<file path="src/rtl/seq_alu.sv">
// rtl/seq_alu.sv - registered ALU with start/done handshake and iterative shift-add multiply
//
// Ports:
//   clk      rising-edge clock
//   rst      asynchronous, active-high reset
//   start    request, accepted only when busy=0
//   ALU_op   operation code, sampled with start
//   val_A    operand A, sampled with start
//   val_B    operand B, sampled with start
//   ALU_out  registered result
//   Z, N, V  registered zero / negative / overflow flags
//   busy     high while a multiply is in progress
//   done     one-cycle pulse when ALU_out and flags have just updated

module seq_alu #(
    parameter int WIDTH = 16
) (
    input  logic             clk,
    input  logic             rst,
    input  logic             start,
    input  logic [2:0]       ALU_op,
    input  logic [WIDTH-1:0] val_A,
    input  logic [WIDTH-1:0] val_B,
    output logic [WIDTH-1:0] ALU_out,
    output logic             Z,
    output logic             N,
    output logic             V,
    output logic             busy,
    output logic             done
);

    localparam int CNT_W = $clog2(WIDTH) + 1;

    localparam logic [2:0] OP_ADD  = 3'b000;
    localparam logic [2:0] OP_SUB  = 3'b001;
    localparam logic [2:0] OP_AND  = 3'b010;
    localparam logic [2:0] OP_NOTB = 3'b011;
    localparam logic [2:0] OP_MUL  = 3'b100;
    localparam logic [2:0] OP_LSL  = 3'b101;
    localparam logic [2:0] OP_LSR  = 3'b110;
    localparam logic [2:0] OP_ASR  = 3'b111;

    typedef enum logic {
        ST_IDLE = 1'b0,
        ST_MUL  = 1'b1
    } state_t;

    state_t state, state_nxt;

    logic [CNT_W-1:0]   cnt;
    logic [2*WIDTH-1:0] mcand;
    logic [WIDTH-1:0]   mplier;
    logic [2*WIDTH-1:0] acc;
    logic [2*WIDTH-1:0] acc_nxt;

    logic               accept;
    logic               mul_start;
    logic               mul_last;
    logic               load_en;
    logic [WIDTH-1:0]   res_d;
    logic               v_d;

    logic [WIDTH-1:0]   alu_res;
    logic               alu_v;

    // Single-cycle datapath for every op except MUL.
    always_comb begin
        alu_res = '0;
        alu_v   = 1'b0;
        case (ALU_op)
            OP_ADD: begin
                alu_res = val_A + val_B;
                alu_v   = (val_A[WIDTH-1] == val_B[WIDTH-1]) &&
                          (alu_res[WIDTH-1] != val_A[WIDTH-1]);
            end
            OP_SUB: begin
                alu_res = val_A - val_B;
                alu_v   = (val_A[WIDTH-1] != val_B[WIDTH-1]) &&
                          (alu_res[WIDTH-1] != val_A[WIDTH-1]);
            end
            OP_AND:  alu_res = val_A & val_B;
            OP_NOTB: alu_res = ~val_B;
            OP_LSL:  alu_res = {val_B[WIDTH-2:0], 1'b0};
            OP_LSR:  alu_res = {1'b0, val_B[WIDTH-1:1]};
            OP_ASR:  alu_res = {val_B[WIDTH-1], val_B[WIDTH-1:1]};
            default: begin
                alu_res = '0;
                alu_v   = 1'b0;
            end
        endcase
    end

    // One shift-add step; on the final step this is the full product.
    assign acc_nxt = acc + (mplier[0] ? mcand : '0);

    // State register.
    always_ff @(posedge clk or posedge rst) begin
        if (rst) begin
            state <= ST_IDLE;
        end else begin
            state <= state_nxt;
        end
    end

    // Next-state logic.
    always_comb begin
        state_nxt = state;
        case (state)
            ST_IDLE: if (start && ALU_op == OP_MUL) state_nxt = ST_MUL;
            ST_MUL:  if (cnt == CNT_W'(1))         state_nxt = ST_IDLE;
            default: state_nxt = ST_IDLE;
        endcase
    end

    // Output / control decode.
    always_comb begin
        busy      = (state == ST_MUL);
        accept    = (state == ST_IDLE) && start;
        mul_start = accept && (ALU_op == OP_MUL);
        mul_last  = (state == ST_MUL) && (cnt == CNT_W'(1));
        load_en   = (accept && !mul_start) || mul_last;
        if (mul_last) begin
            res_d = acc_nxt[WIDTH-1:0];
            v_d   = |acc_nxt[2*WIDTH-1:WIDTH];
        end else begin
            res_d = alu_res;
            v_d   = alu_v;
        end
    end

    // Multiply engine: operands are latched once and ignore the ports
    // until the product is written back.
    always_ff @(posedge clk or posedge rst) begin
        if (rst) begin
            cnt    <= '0;
            mcand  <= '0;
            mplier <= '0;
            acc    <= '0;
        end else if (mul_start) begin
            cnt    <= CNT_W'(WIDTH);
            mcand  <= {{WIDTH{1'b0}}, val_A};
            mplier <= val_B;
            acc    <= '0;
        end else if (state == ST_MUL) begin
            cnt    <= cnt - CNT_W'(1);
            mcand  <= {mcand[2*WIDTH-2:0], 1'b0};
            mplier <= {1'b0, mplier[WIDTH-1:1]};
            acc    <= acc_nxt;
        end
    end

    // Result and flag registers hold between loads.
    always_ff @(posedge clk or posedge rst) begin
        if (rst) begin
            ALU_out <= '0;
            Z       <= 1'b0;
            N       <= 1'b0;
            V       <= 1'b0;
            done    <= 1'b0;
        end else begin
            done <= load_en;
            if (load_en) begin
                ALU_out <= res_d;
                Z       <= (res_d == '0);
                N       <= res_d[WIDTH-1];
                V       <= v_d;
            end
        end
    end

endmodule

</file>
<file path="config.mk">
export PLATFORM = ihp-sg13g2
export DESIGN_NAME = seq_alu
export DESIGN_NICKNAME = d
export VERILOG_FILES = /design/src/rtl/seq_alu.sv
export SDC_FILE = /design/constraint.sdc
export NUM_CORES = 1
export LEC_CHECK = 0
export ABC_AREA = 1
export BUFFER_PORTS_ARGS = -buffer_cell sg13g2_buf_4
export CORE_ASPECT_RATIO = 1.1
export CORE_UTILIZATION = 30
export CTS_BUF_LIST = sg13g2_buf_8
export CTS_CLUSTER_DIAMETER = 100
export CTS_CLUSTER_SIZE = 8
export DETAILED_ROUTE_END_ITERATION = 6
export SYNTH_ARGS = -nofsm -noshare
export SYNTH_HDL_FRONTEND = slang
export SYNTH_SLANG_ARGS = --single-unit
</file>
<file path="constraint.sdc">
create_clock -name clk -period 6.5 [get_ports clk]
set_clock_uncertainty 0.15 [all_clocks]
set_input_delay 1.625 -clock clk [delete_from_list [all_inputs] [get_ports clk]]
set_output_delay 1.625 -clock clk [all_outputs]
set_load 0.03 [all_outputs]
</file>
Yosys cells after proc, flatten, opt, wreduce, memory -nomap -nowiden

Index checks and enable logic that the tools add are counted.
Widths: inputs -> output; s select.

Bits in registers: 106
Bits of input ports: 38
Output and inout bits: 21

Add/sub/neg operators: 4
Eq/ne operators: 12
Mux-type cells: 16
Bitwise logic cells: 3
Reduce and logical (&&, ||, !) cells: 13

Operators by type and width:

| operator            | count |
|---|---|
| $mux 32             | 5 |
| $pmux 16 s7         | 1 |
| $mux 16             | 3 |
| $add 32x32->32      | 1 |
| $add 16x16->16      | 1 |
| $and 16x16->16      | 1 |
| $logic_not 16->1    | 1 |
| $not 16->16         | 1 |
| $reduce_or 16->1    | 1 |
| $sub 16x16->16      | 1 |
| $eq 3x3->1 const B  | 4 |
| $mux 5              | 2 |
| $logic_and 1x1->1   | 7 |
| $eq 3x2->1 const B  | 2 |
| $eq 5x1->1 const B  | 1 |
| $sub 5x1->5 const B | 1 |
| $pmux 1 s2          | 2 |
| $eq 3x1->1 const B  | 1 |
| $logic_not 3->1     | 1 |
| $mux 1              | 3 |
| $ne 1x1->1          | 3 |
| $reduce_bool 2->1   | 1 |
| $eq 1x1->1          | 1 |
| $logic_not 1->1     | 1 |
| other kinds (2)     | 2 |

Depth between registers and ports, before layout

Gate-level depths: netlist (run 1).

Depth in word-level cells: 6
Mapped depth: 40

Worst setup path before layout (run 1)

OpenSTA, ideal clock, no wires.

Kind: input to register
Start: in val_B[1]
End: reg Z
Arrival: 3766 ps
Data required time: 6233 ps
Slack: 2467 ps
Stages on the path: 35
Buffers on the path: 1
Cells stage by stage: buf_16 xnor2_1 nand2_2 o21ai_1 nand2_2 o21ai_1 nand2_2 o21ai_1 nand2b_2 o21ai_1 nand2_2 o21ai_1 nand2_2 o21ai_1 nand2_2 o21ai_1 nand2_2 o21ai_1 nand2_2 nand2_1 nand2_2 o21ai_1 nand2_2 nand2_1 nand2_2 nand2_2 nand2b_2 nand3_1 nand2_2 nand2_1 a21oi_1 nand2b_2 nand2_2 nand2_2 nand2_2

Word-level cells in the longest chain between the ends: 4

Ends and longest elaborated chain:

| what                                         | RTL line | RTL |
|---|---|---|
| start: declaration                           | 23       | `input logic [WIDTH-1:0] val_B,` |
| $sub 16x16->16, or another cell as far along | 77       | `alu_res = val_A - val_B;` |
| $pmux 16 s7 (*)                              | 70       | `case (ALU_op)` |
| $mux 16 (*)                                  | 122      | `if (mul_last) begin` |
| $logic_not 16->1 (*)                         | 164      | `Z <= (res_d == '0);` |
| end signal: assignment                       | 164      |  |
| end: declaration                             | 25       | `output logic Z,` |

Mark *: on every way between the ends. The rest lies on a longest branch, timed or not.
A chain may end at the register's enable or synchronous reset.

Worst setup path after layout (run 1)

Start: in val_B[1]
End: reg V

Word-level cells in the longest chain between the ends: 5

Ends and longest elaborated chain:

| what                                                    | RTL line | RTL |
|---|---|---|
| $sub 16x16->16 / $add 16x16->16 (equally long branches) | 77, 72   |  |
| $ne 1x1->1 (on tied branches)                           | 79, 74   |  |
| $logic_and 1x1->1 (on tied branches)                    | 78, 73   |  |
| $pmux 1 s2 (*)                                          | 70       |  |
| $mux 1 (*)                                              | 122      |  |
| end signal: assignment                                  | 166      | `V <= v_d;` |
| end: declaration                                        | 27       | `output logic V,` |

Marked as above.

==> results.md, run 1 <==
- Failing checks: fanout limit
- CTS sink count: 105
- Fraction of layout cells with a size suffix above 1: 12.6%
- Hold Crit Depth: 2
- Vias: 7312
- Worst Path Class, Setup: in2reg
- # port buffers: 58
- I/O pins: 59
- Synthesized area: 0.0135 mm²
- TAP cells: 0
- Post-route minimum period: 4240 ps
- Max VDD drop: 0.00391 V
- Core area: 0.0442 mm²
- Top delay family on crit path: compound AO/OA/AOI/OAI gates
- Power per cell area: 163 mW/mm²
- Clk slew on worst S/H paths: 30 ps
- First drt pass iteration count: 4
- Required @ worst endpoint: 6470 ps
- Slowest stage delay, CP: 190 ps
- Area grow syn2layout: 9.12%
- Drt first-iter violations: 450
- CP bufs+invs: 2
- Max Root-Sink Buffers: 2
- Antenna Cells: 0
- Initial antenna violation count: 0
- Final Non-Filler Cells: 1171
- Total gr overflow: 0
- FP Rows: 58
- Die H: 257 µm
- Hold Buf Count CTS: 0
- Slew @ Worst Pin: 351 ps
- CP startpoint kind: primary input
- Dpl hpwl: 23300 µm
- CP Capture Type: register
- Status: finished with violations
- Max-slew violations: 0
- Ratio of final minimum period to clock period: 65.3%
- Yosys warning total: 1
- RSZ-0062 raised after global routing: no
- Commonest non-fill, non-tap cells in the layout: inv_1 (177), nand2_1 (161), o21ai_1 (149), dfrbpq_1 (105), nor2_1 (85)
- Net count after synthesis: 1122
- Routability cong.: 0.497
- Max Freq: 236 MHz
- Slew margin rel.: 86.0%
- Commonest non-fill, non-tap cell in the layout: inv_1
- Slowest cell on the critical path: o21ai_1
- Clock Tree Root: buf_8
- Drt drc: 0
- Post-cts sizing count: 0
- Gr usage total: 6.41%
- Stages on the worst setup path: 26
- Final hold viol count: 0
- DR vias/cell: 6.24
- Fill count: 2964
- CTS tree: built
- Synth cell types: 34
- Critical Path AT: 4220 ps
- Drt total wl: 29100 µm
- Post-CTS Setup Bufs: 0
- Worst-skew pair later-pin latency: 240 ps
- Area of the die: 0.0610 mm²
- Cells on worst reg2reg path: 33
- Setup Viol. Count Final: 0
- Seq/Total Area, Yosys: 38.2%
- # nets final: 1204
- Initial Util: 30.5%
- First-pass GRT wire length: 45900 µm
- Routed len/inst: 24.9 µm
- Syn Area/Cell: 12.4 µm²
- Worst hold path type: reg2reg
- Number of buffers created by CTS: 17
- Total negative setup slack: 0 ps
- Yosys reg bits: 105
- Largest net degree at the start of global routing: 17
- Placed cells: 1147
- Final ANT Viol Nets: 0
- Die Wd: 237 µm
- Cells after synthesis: 1084
- Crit Path Max Fanout: 7
- Vias in the first global route: 7064
- H-tree levels: 4
- Leakage: 1900 nW
- Max-fanout violation count: 1
- Max Cap Viol: 0
[worst min-delay path: cells and delay by family, from the launching register on]
kind            cells  cell delay [ps]
compound gates      1               40
simple gates        1               40
flops               1              180
[report_power, final]
part,total (mW),internal (mW),switching (mW)
clock,0.367,0.194,0.171
sequential,1.26,1.18,0.0853
combinational,0.773,0.271,0.502
total,2.40,1.64,0.758
[routing by layer]
metal	GRT usage (%)	routed length, µm	vias to the layer above
Metal5	0	14	-
Metal4	0.0141	1400	3
Metal3	10.0	12500	226
Metal2	16.2	15200	3318
Metal1	-	-	3765
[path summary, 6_finish.rpt]
path	from	endpoint	slack, ps
setup / recovery	val_B[1]	V	2260
hold / removal	mcand[20]	mcand[20]	140
setup reg to reg	mplier[0]	V	3240
hold reg to reg	mcand[20]	mcand[20]	140
max in group asynchronous	rst	ALU_out[9]	3510
min in group asynchronous	rst	mplier[3]	1610
[logic make-up after synthesis]
group | count (synthesis) | synth area share [%]
buffers and inverters | 230 | 10.7
XOR/XNOR | 27 | 2.91
AND/OR/NAND/NOR | 456 | 28.9
flip-flops | 105 | 38.2
AO/OA/AOI/OAI | 264 | 19.1
multiplexers | 2 | 0.269
[registers in the layout (all words and copies together) (netlist names)]
signal,cells
done,1
ALU_out,16
busy,1
acc,32
mcand,32
V,1
cnt,5
Z,1
mplier,16
[per-stage QoR]
| step | total power [mW] | cell area (µm²) | utilization (%) | hold slack (ps) | setup WS [ps] |
|---|---|---|---|---|---|
| after floorplan | 1.78 | 13500 | - | 118 | 2470 |
| after global placement | 2.04 | 14300 | 32.3 | 129 | 2180 |
| after detailed placement | 2.05 | 14300 | 32.3 | 132 | 2090 |
| after CTS | 2.42 | 14700 | 33.3 | 143 | 2340 |
| after global routing | 2.54 | 14700 | 33.3 | 150 | 2030 |
| final | 2.40 | 14700 | 33.3 | 139 | 2260 |
[synth_stat cells (all sizes together)]
cell	instances	area share [%]
nand2	213	13
inv	172	7.0
o21ai	149	10
dfrbpq	105	38
nor2	89	4.9
nand3	59	4.0
buf	58	3.8
a21oi	53	3.8
a22oi	53	4.3
nand2b	30	2.2
nor3	23	1.7
xnor2	17	1.8
nor2b	15	1.0
nand4	10	0.81
xor2	10	1.1
nand3b	6	0.57
a221oi	5	0.54
a21o	4	0.39
and2	4	0.27
and3	4	0.38
mux2	2	0.27
nor4	2	0.16
and4	1	0.11
[area by class of cell]
type	count	area [µm²]	share of cell area (%)
Clock buffer	17	401	2.73
Clock inverter	7	38.1	0.259
Inverter	172	940	6.39
Multi-Input combinational cell	749	6890	46.8
Sequential cell	105	5140	35.0
Timing Repair Buffer	121	1300	8.83
(Power assumes the default switching activity.)
==> inputs of run 2 (changes only) <==
==> constraint.sdc (replaced) <==
create_clock -name clk -period 3.75 [get_ports clk]
set_clock_uncertainty 0.15 [all_clocks]
set_input_delay 0.9375 -clock clk [delete_from_list [all_inputs] [get_ports clk]]
set_output_delay 0.9375 -clock clk [all_outputs]
set_load 0.03 [all_outputs]
==> results.md, run 2 (synthesized netlist as in run 1, its figures left out) <==
- Status: finished with violations
- Failing checks: fanout limit
- Critical Path AT: 3520 ps (-700 ps)
- Placed cell areas: 0.0143 mm² (+0.32%)
- DRT Metal2 WL: 15700 µm (+2.9%)
- Power per cell area: 282 mW/mm² (+73%)
- Post-place setup slack: 47.8 ps (-2050 ps)
- Crit Path Max Fanout: 7 (unchanged)
- Initial antenna violation count: 0 (unchanged)
- First drt pass iteration count: 5 (+1)
- Drt total wl: 29100 µm (about the same)
- CTS tree: built
- Initial Util: 30.5% (unchanged)
- Placed cells: 1153 (+0.52%)
- Vias in the first global route: 7104 (+0.57%)
- Worst Path Class, Setup: in2reg
- Commonest non-fill, non-tap cells in the layout: inv_1 (177), nand2_1 (161), o21ai_1 (149), dfrbpq_1 (105), nor2_1 (85)
- Gr usage total: 6.39% (-0.013 points)
- Final ANT Viol Nets: 0 (unchanged)
- First-pass GRT wire length: 46100 µm (+0.35%)
- Max Cap Viol: 0 (unchanged)
- Max Freq: 281 MHz
- Slack of the critical path: 195 ps (-2060 ps)
- Reg2reg start: mplier[0]
- Ratio of final minimum period to clock period: 94.8%
- Total gr overflow: 0 (unchanged)
- Worst hold slack: 139 ps (-0.508 ps)
- Routed len/inst: 24.7 µm (-0.76%)
- Hold Buf Count CTS: 0 (unchanged)
- H-tree levels: 4 (unchanged)
- # nets final: 1212 (+0.66%)
- Routability cong.: 0.497 (+0.10%)
- Slowest stage delay, CP: 190 ps (about the same)
- I/O pins: 59 (unchanged)
- Drt first-iter violations: 418 (-7.1%)
- Fin area: 0.0148 mm² (+0.41%)
- WHS Endpoint: mcand[27]
- Post-route minimum period: 3550 ps
- Metal3 WL: 12500 µm (+0.32%)
- CTS sink count: 105 (unchanged)
- Area grow syn2layout: 9.57%
- HP Start: mcand[27]
- Post-CTS Setup Bufs: 0 (unchanged)
- Largest net degree at the start of global routing: 17 (unchanged)
- DR WL Metal4: 910 µm (-35%)
- Util after Layout: 33.4% (+0.14 points)
- FP Rows: 58 (unchanged)
- Slowest cell on the critical path: o21ai_1
- Fraction of layout cells with a size suffix above 1: 12.6% (about the same)
- Dpl hpwl: 23300 µm (about the same)
- Max Root-Sink Buffers: 2 (unchanged)
- Antenna Cells: 0 (unchanged)
- Max-fanout violation count: 1 (unchanged)
- Drt drc: 0 (unchanged)
- Final hold viol count: 0 (unchanged)
- Final Non-Filler Cells: 1179 (+0.68%)
- Slew margin rel.: 87.0% (+1.0 points)
- Worst hold path type: reg2reg
- Reg2reg end: V
- CP Capture Type: register
- Hold Crit Depth: 2 (unchanged)
- Max VDD drop: 0.0105 V (+170%)
- Post-cts sizing count: 0 (unchanged)
- # port buffers: 58 (unchanged)
- Leakage: 1890 nW (-0.45%)
- TAP cells: 0 (unchanged)
- DR vias/cell: 6.20 (-0.75%)
- Clk slew on worst S/H paths: 30 ps (about the same)
- Cells on worst reg2reg path: 34 (+3.0%)
- Clock Tree Root: buf_8
- Number of buffers created by CTS: 17 (unchanged)
- Worst-skew pair later-pin latency: 240 ps (about the same)
- Largest registers: acc (32), mcand (32)
- CP startpoint kind: primary input
- Required @ worst endpoint: 3720 ps (-2750 ps)
- Setup Viol. Count Final: 0 (unchanged)
- Max-slew violations: 0 (unchanged)
- Slew @ Worst Pin: 325 ps (-25.2 ps)
- Die H: 257 µm (unchanged)
- Reg2reg setup slack: 520 ps (-2720 ps)
- Die Wd: 237 µm (unchanged)
- Commonest non-fill, non-tap cell in the layout: inv_1
- Vias: 7307 (-0.068%)
- Area of the die: 0.0610 mm² (unchanged)
- Core area: 0.0442 mm² (unchanged)
run 2: layer usage:
| layer | global-route usage (%) | vias up | share of wire, % |
|---|---|---|---|
| Metal5 | 0 | - | 0 |
| Metal1 | - | 3793 | - |
| Metal4 | 0.0777 | 0 | 3.1 |
| Metal3 | 10.2 | 181 | 43 |
| Metal2 | 15.8 | 3333 | 54 |
run 2: worst max-delay path by stage:
stage / from / endpoint / slack (ps) / cells after the start
finish: val_B[1] / V / 200 / 26
CTS: val_B[1] / V / 270 / 26
detailed placement: val_B[1] / V / 50 / 26
global route: val_B[1] / Z / -4 / 34
global placement: val_B[1] / V / 120 / 26
floorplan: val_B[1] / Z / 400 / 35
run 2: worst max-delay path: cells and delay by family:
family	cells	cell delay [ps]
AND/OR/NAND/NOR	14	1100
buffers and inverters	2	150
XOR/XNOR	1	160
AO/OA/AOI/OAI	9	1170
run 2: metrics by stage:
stage	TNS, ps	power (mW)
floorplan	0	3.09
global placement	0	3.54
detailed placement	0	3.56
CTS	0	4.19
global route	-3.92	4.42
finish	0	4.17
run 2: area by class of cell:
cell class / instances / area (µm²)
Clock buffer: 17 / 401
Clock inverter: 7 / 38.1
Fill cell: 2976 / 29400
Inverter: 172 / 940
Multi-Input combinational cell: 749 / 6890
Sequential cell: 105 / 5140
Timing Repair Buffer: 129 / 1360
run 2: where the power goes:
group	internal, mW	total [mW]	switching [mW]
Combinational	0.477	1.35	0.874
Sequential	2.04	2.19	0.143
Clock	0.337	0.627	0.288
==> inputs of run 3 (changes only) <==
--- a/config.mk
+++ b/config.mk
@@ -5,7 +5,6 @@
 export SDC_FILE = /design/constraint.sdc
 export NUM_CORES = 1
 export LEC_CHECK = 0
-export ABC_AREA = 1
 export BUFFER_PORTS_ARGS = -buffer_cell sg13g2_buf_4
 export CORE_ASPECT_RATIO = 1.1
 export CORE_UTILIZATION = 30
@@ -13,6 +12,7 @@
 export CTS_CLUSTER_DIAMETER = 100
 export CTS_CLUSTER_SIZE = 8
 export DETAILED_ROUTE_END_ITERATION = 6
+export PLACE_DENSITY_LB_ADDON = 0.3
 export SYNTH_ARGS = -nofsm -noshare
 export SYNTH_HDL_FRONTEND = slang
 export SYNTH_SLANG_ARGS = --single-unit
==> results.md, run 3 <==
- Final ANT Viol Nets: 0 (unchanged)
- CTS tree: built
- Post-route minimum period: 3290 ps (-264 ps)
- Total gr overflow: 0 (unchanged)
- Largest net degree at the start of global routing: 17 (unchanged)
- Yosys warning total: 1 (unchanged)
- Most common cell in the netlist: nand2_1
- Slack of the critical path: 459 ps (+264 ps)
- Worst setup startpoint: val_B[3]
- Power Total: 4.98 mW (+20%)
- Post-cts sizing count: 0 (unchanged)
- Yosys reg bits: 105 (unchanged)
- Synth cell types: 34 (unchanged)
- Area occupied by registers: 0.00514 mm² (unchanged)
- CP Capture Type: register
- Vias in the first global route: 9632 (+36%)
- Failing checks: fanout limit
- Cells after synthesis: 1411 (+30%)
- Max-slew violations: 0 (unchanged)
- Area of the multi-input gates: 0.0107 mm² (+55%)
- Antenna Cells: 0 (unchanged)
- Setup Viol. Count Final: 0 (unchanged)
- Max-fanout violation count: 1 (unchanged)
- First-pass GRT wire length: 63300 µm (+37%)
- Commonest non-fill, non-tap cell in the layout: nand2_1
- Slowest cell on the critical path: nor4_1
- Area of the die: 0.0763 mm² (+25%)
- Fin area: 0.0185 mm² (+25%)
- Gr usage total: 6.97% (+0.58 points)
- Slew margin rel.: 80.1% (-6.9 points)
- Fill count: 3916 (+32%)
- Synth top area share: 29.5% (-8.7 points)
- Slowest stage delay, CP: 330 ps (+140 ps)
- Placed cell areas: 0.0180 mm² (+26%)
- Critical Path AT: 3270 ps (-250 ps)
- Post-CTS Setup Bufs: 0 (unchanged)
- Area grow syn2layout: 5.84%
- Clock Tree Root: buf_8
- Critical-path cell list: buf_4 > inv_1 > nor2_1 > nor4_1 > nor4_1 > nor4_1 > a221oi_1 > nor4_1 > o21ai_1 > nand2_1 > xnor2_1 > a221oi_1 > a21oi_1 > nor4_1 > a21o_1
- Drt total wl: 40300 µm (+38%)
- Routability cong.: 0.528 (+6.1%)
- Drt drc: 0 (unchanged)
- Die H: 288 µm (+12%)
- Fraction of layout cells with a size suffix above 1: 5.74% (-6.8 points)
- Core area: 0.0572 mm² (+30%)
- Initial Util: 30.5% (about the same)
- Status: finished with violations
- Area contributors post-synth: dfrbpq_1 (29%), nand2_1 (9.4%), o21ai_1 (8.9%)
- Synthesized area: 0.0175 mm² (+29%)
- Clk slew on worst S/H paths: 40 ps (about the same)
- Max VDD drop: 0.00477 V (-55%)
- Total negative setup slack: 0 ps (unchanged)
- HP Start: mplier[2]
- Leakage: 2480 nW (+31%)
- Vias: 9899 (+35%)
- Hold Buf Count CTS: 0 (unchanged)
- CP startpoint kind: primary input
- Final hold viol count: 0 (unchanged)
- Crit Path Max Fanout: 7 (unchanged)
- Synth Flop Type: dfrbpq_1
- Post-place setup slack: 225 ps (+177 ps)
- Drt first-iter violations: 684 (+64%)
- Number of buffers created by CTS: 17 (unchanged)
- Reg2reg start: mcand[1]
- Die Wd: 265 µm (+12%)
- DR vias/cell: 6.68 (+7.8%)
- FP Rows: 66 (+14%)
- Routed len/inst: 27.2 µm (+10%)
- Syn Area/Cell: 12.4 µm² (-0.55%)
- Most instantiated cells after synthesis: nand2_1 (225), o21ai_1 (172), buf_1 (128), dfrbpq_1 (105), a21oi_1 (82)
- H-tree levels: 4 (unchanged)
- Worst hold path type: reg2reg
- Ratio of final minimum period to clock period: 87.7% (-7.1 points)
- Max Cap Viol: 0 (unchanged)
- Net count after synthesis: 1449 (+29%)
- # port buffers: 58 (unchanged)
- # nets final: 1514 (+25%)
- Seq/Total Area, Yosys: 29.5% (-8.7 points)
- Commonest non-fill, non-tap cells in the layout: nand2_1 (225), o21ai_1 (172), buf_1 (135), dfrbpq_1 (105), a21oi_1 (82)
- TAP cells: 0 (unchanged)
- First drt pass iteration count: 5 (unchanged)
- Required @ worst endpoint: 3730 ps (about the same)
- Power per cell area: 270 mW/mm² (-4.3%)
- Top delay family on crit path: simple AND/OR/NAND/NOR gates
- CTS sink count: 105 (unchanged)
- CP bufs+invs: 2 (unchanged)
- Slew @ Worst Pin: 499 ps (+174 ps)
- Most used cell along the critical path: nor4_1
- Largest registers: acc (32), mcand (32)
- I/O pins: 59 (unchanged)
- Worst-skew pair later-pin latency: 240 ps (about the same)
- Leading area contributor after synthesis: dfrbpq_1
- Initial antenna violation count: 0 (unchanged)
- Dpl hpwl: 32300 µm (+39%)
- Worst hold slack: 136 ps (-2.61 ps)
- RSZ-0062 raised after global routing: no
- Max Freq: 304 MHz (+8.0%)
- Max Root-Sink Buffers: 2 (unchanged)
- Worst Path Class, Setup: in2reg
-- run 3: cell count changes after synthesis, sizes merged, moves of 22 or more --
cell    previous run  this run
a21o               4        27
a21oi             53        84
a221oi             5        31
and2               4        33
buf               58       150
inv              172        60
mux2               2        24
nor4               2        33
o21ai            149       172
xnor2             17        60
-- run 3: final cells by class --
class                   count  area share [%]
clock buffers              17            2.17
clock inverters             7           0.206
inverters                  60            1.77
multi-input cells        1096            58.0
flip-flops and latches    105            27.8
repair buffers            196            10.0
-- run 3: metrics by stage --
| stage | utilization (%) | instances |
|---|---|---|
| floorplan | - | 1411 |
| global placement | 31.5 | 1457 |
| detailed placement | 31.5 | 1457 |
| CTS | 32.3 | 1481 |
| global route | 32.3 | 1481 |
| finish | 32.3 | 1481 |
-- run 3: kinds of logic (layout without fill, tap and decap cells) --
kind of cell / after synthesis / in the layout / synth area share [%]
flip-flops: 105 / 105 / 29.5
buffers and inverters: 210 / 280 / 9.14
multiplexers: 24 / 24 / 2.49
AO/OA/AOI/OAI: 387 / 387 / 22.4
XOR/XNOR: 91 / 91 / 7.57
AND/OR/NAND/NOR: 594 / 594 / 28.9
-- run 3: path summary, 6_finish.rpt --
check,to,slack (ps),depth (start not counted)
worst min-delay path,mplier[2],140,2
max in group asynchronous,mplier[1],1830,5
worst max-delay path,Z,460,15
worst min register to register,mplier[2],140,2
worst max register to register,V,460,14
min in group asynchronous,mcand[17],1020,3
-- run 3: power breakdown --
group	switching (mW)	internal, mW
combinational	1.20	0.738
sequential	0.294	2.10
clock	0.305	0.337
-- run 3: metal layers --
metal	share of wire [%]	global-route usage (%)	wire length, µm	up-vias
Metal2	51	17.3	20400	4497
Metal4	7.0	0.867	2820	0
Metal5	0	0	0	-
Metal1	-	-	-	5095
Metal3	42	10.5	17000	307
-- run 3: tightest hold or removal path: stages, from the launching register on --
cell and delay (ps):
dfrbpq_1 180, nand2_1 40, nand2_1 40
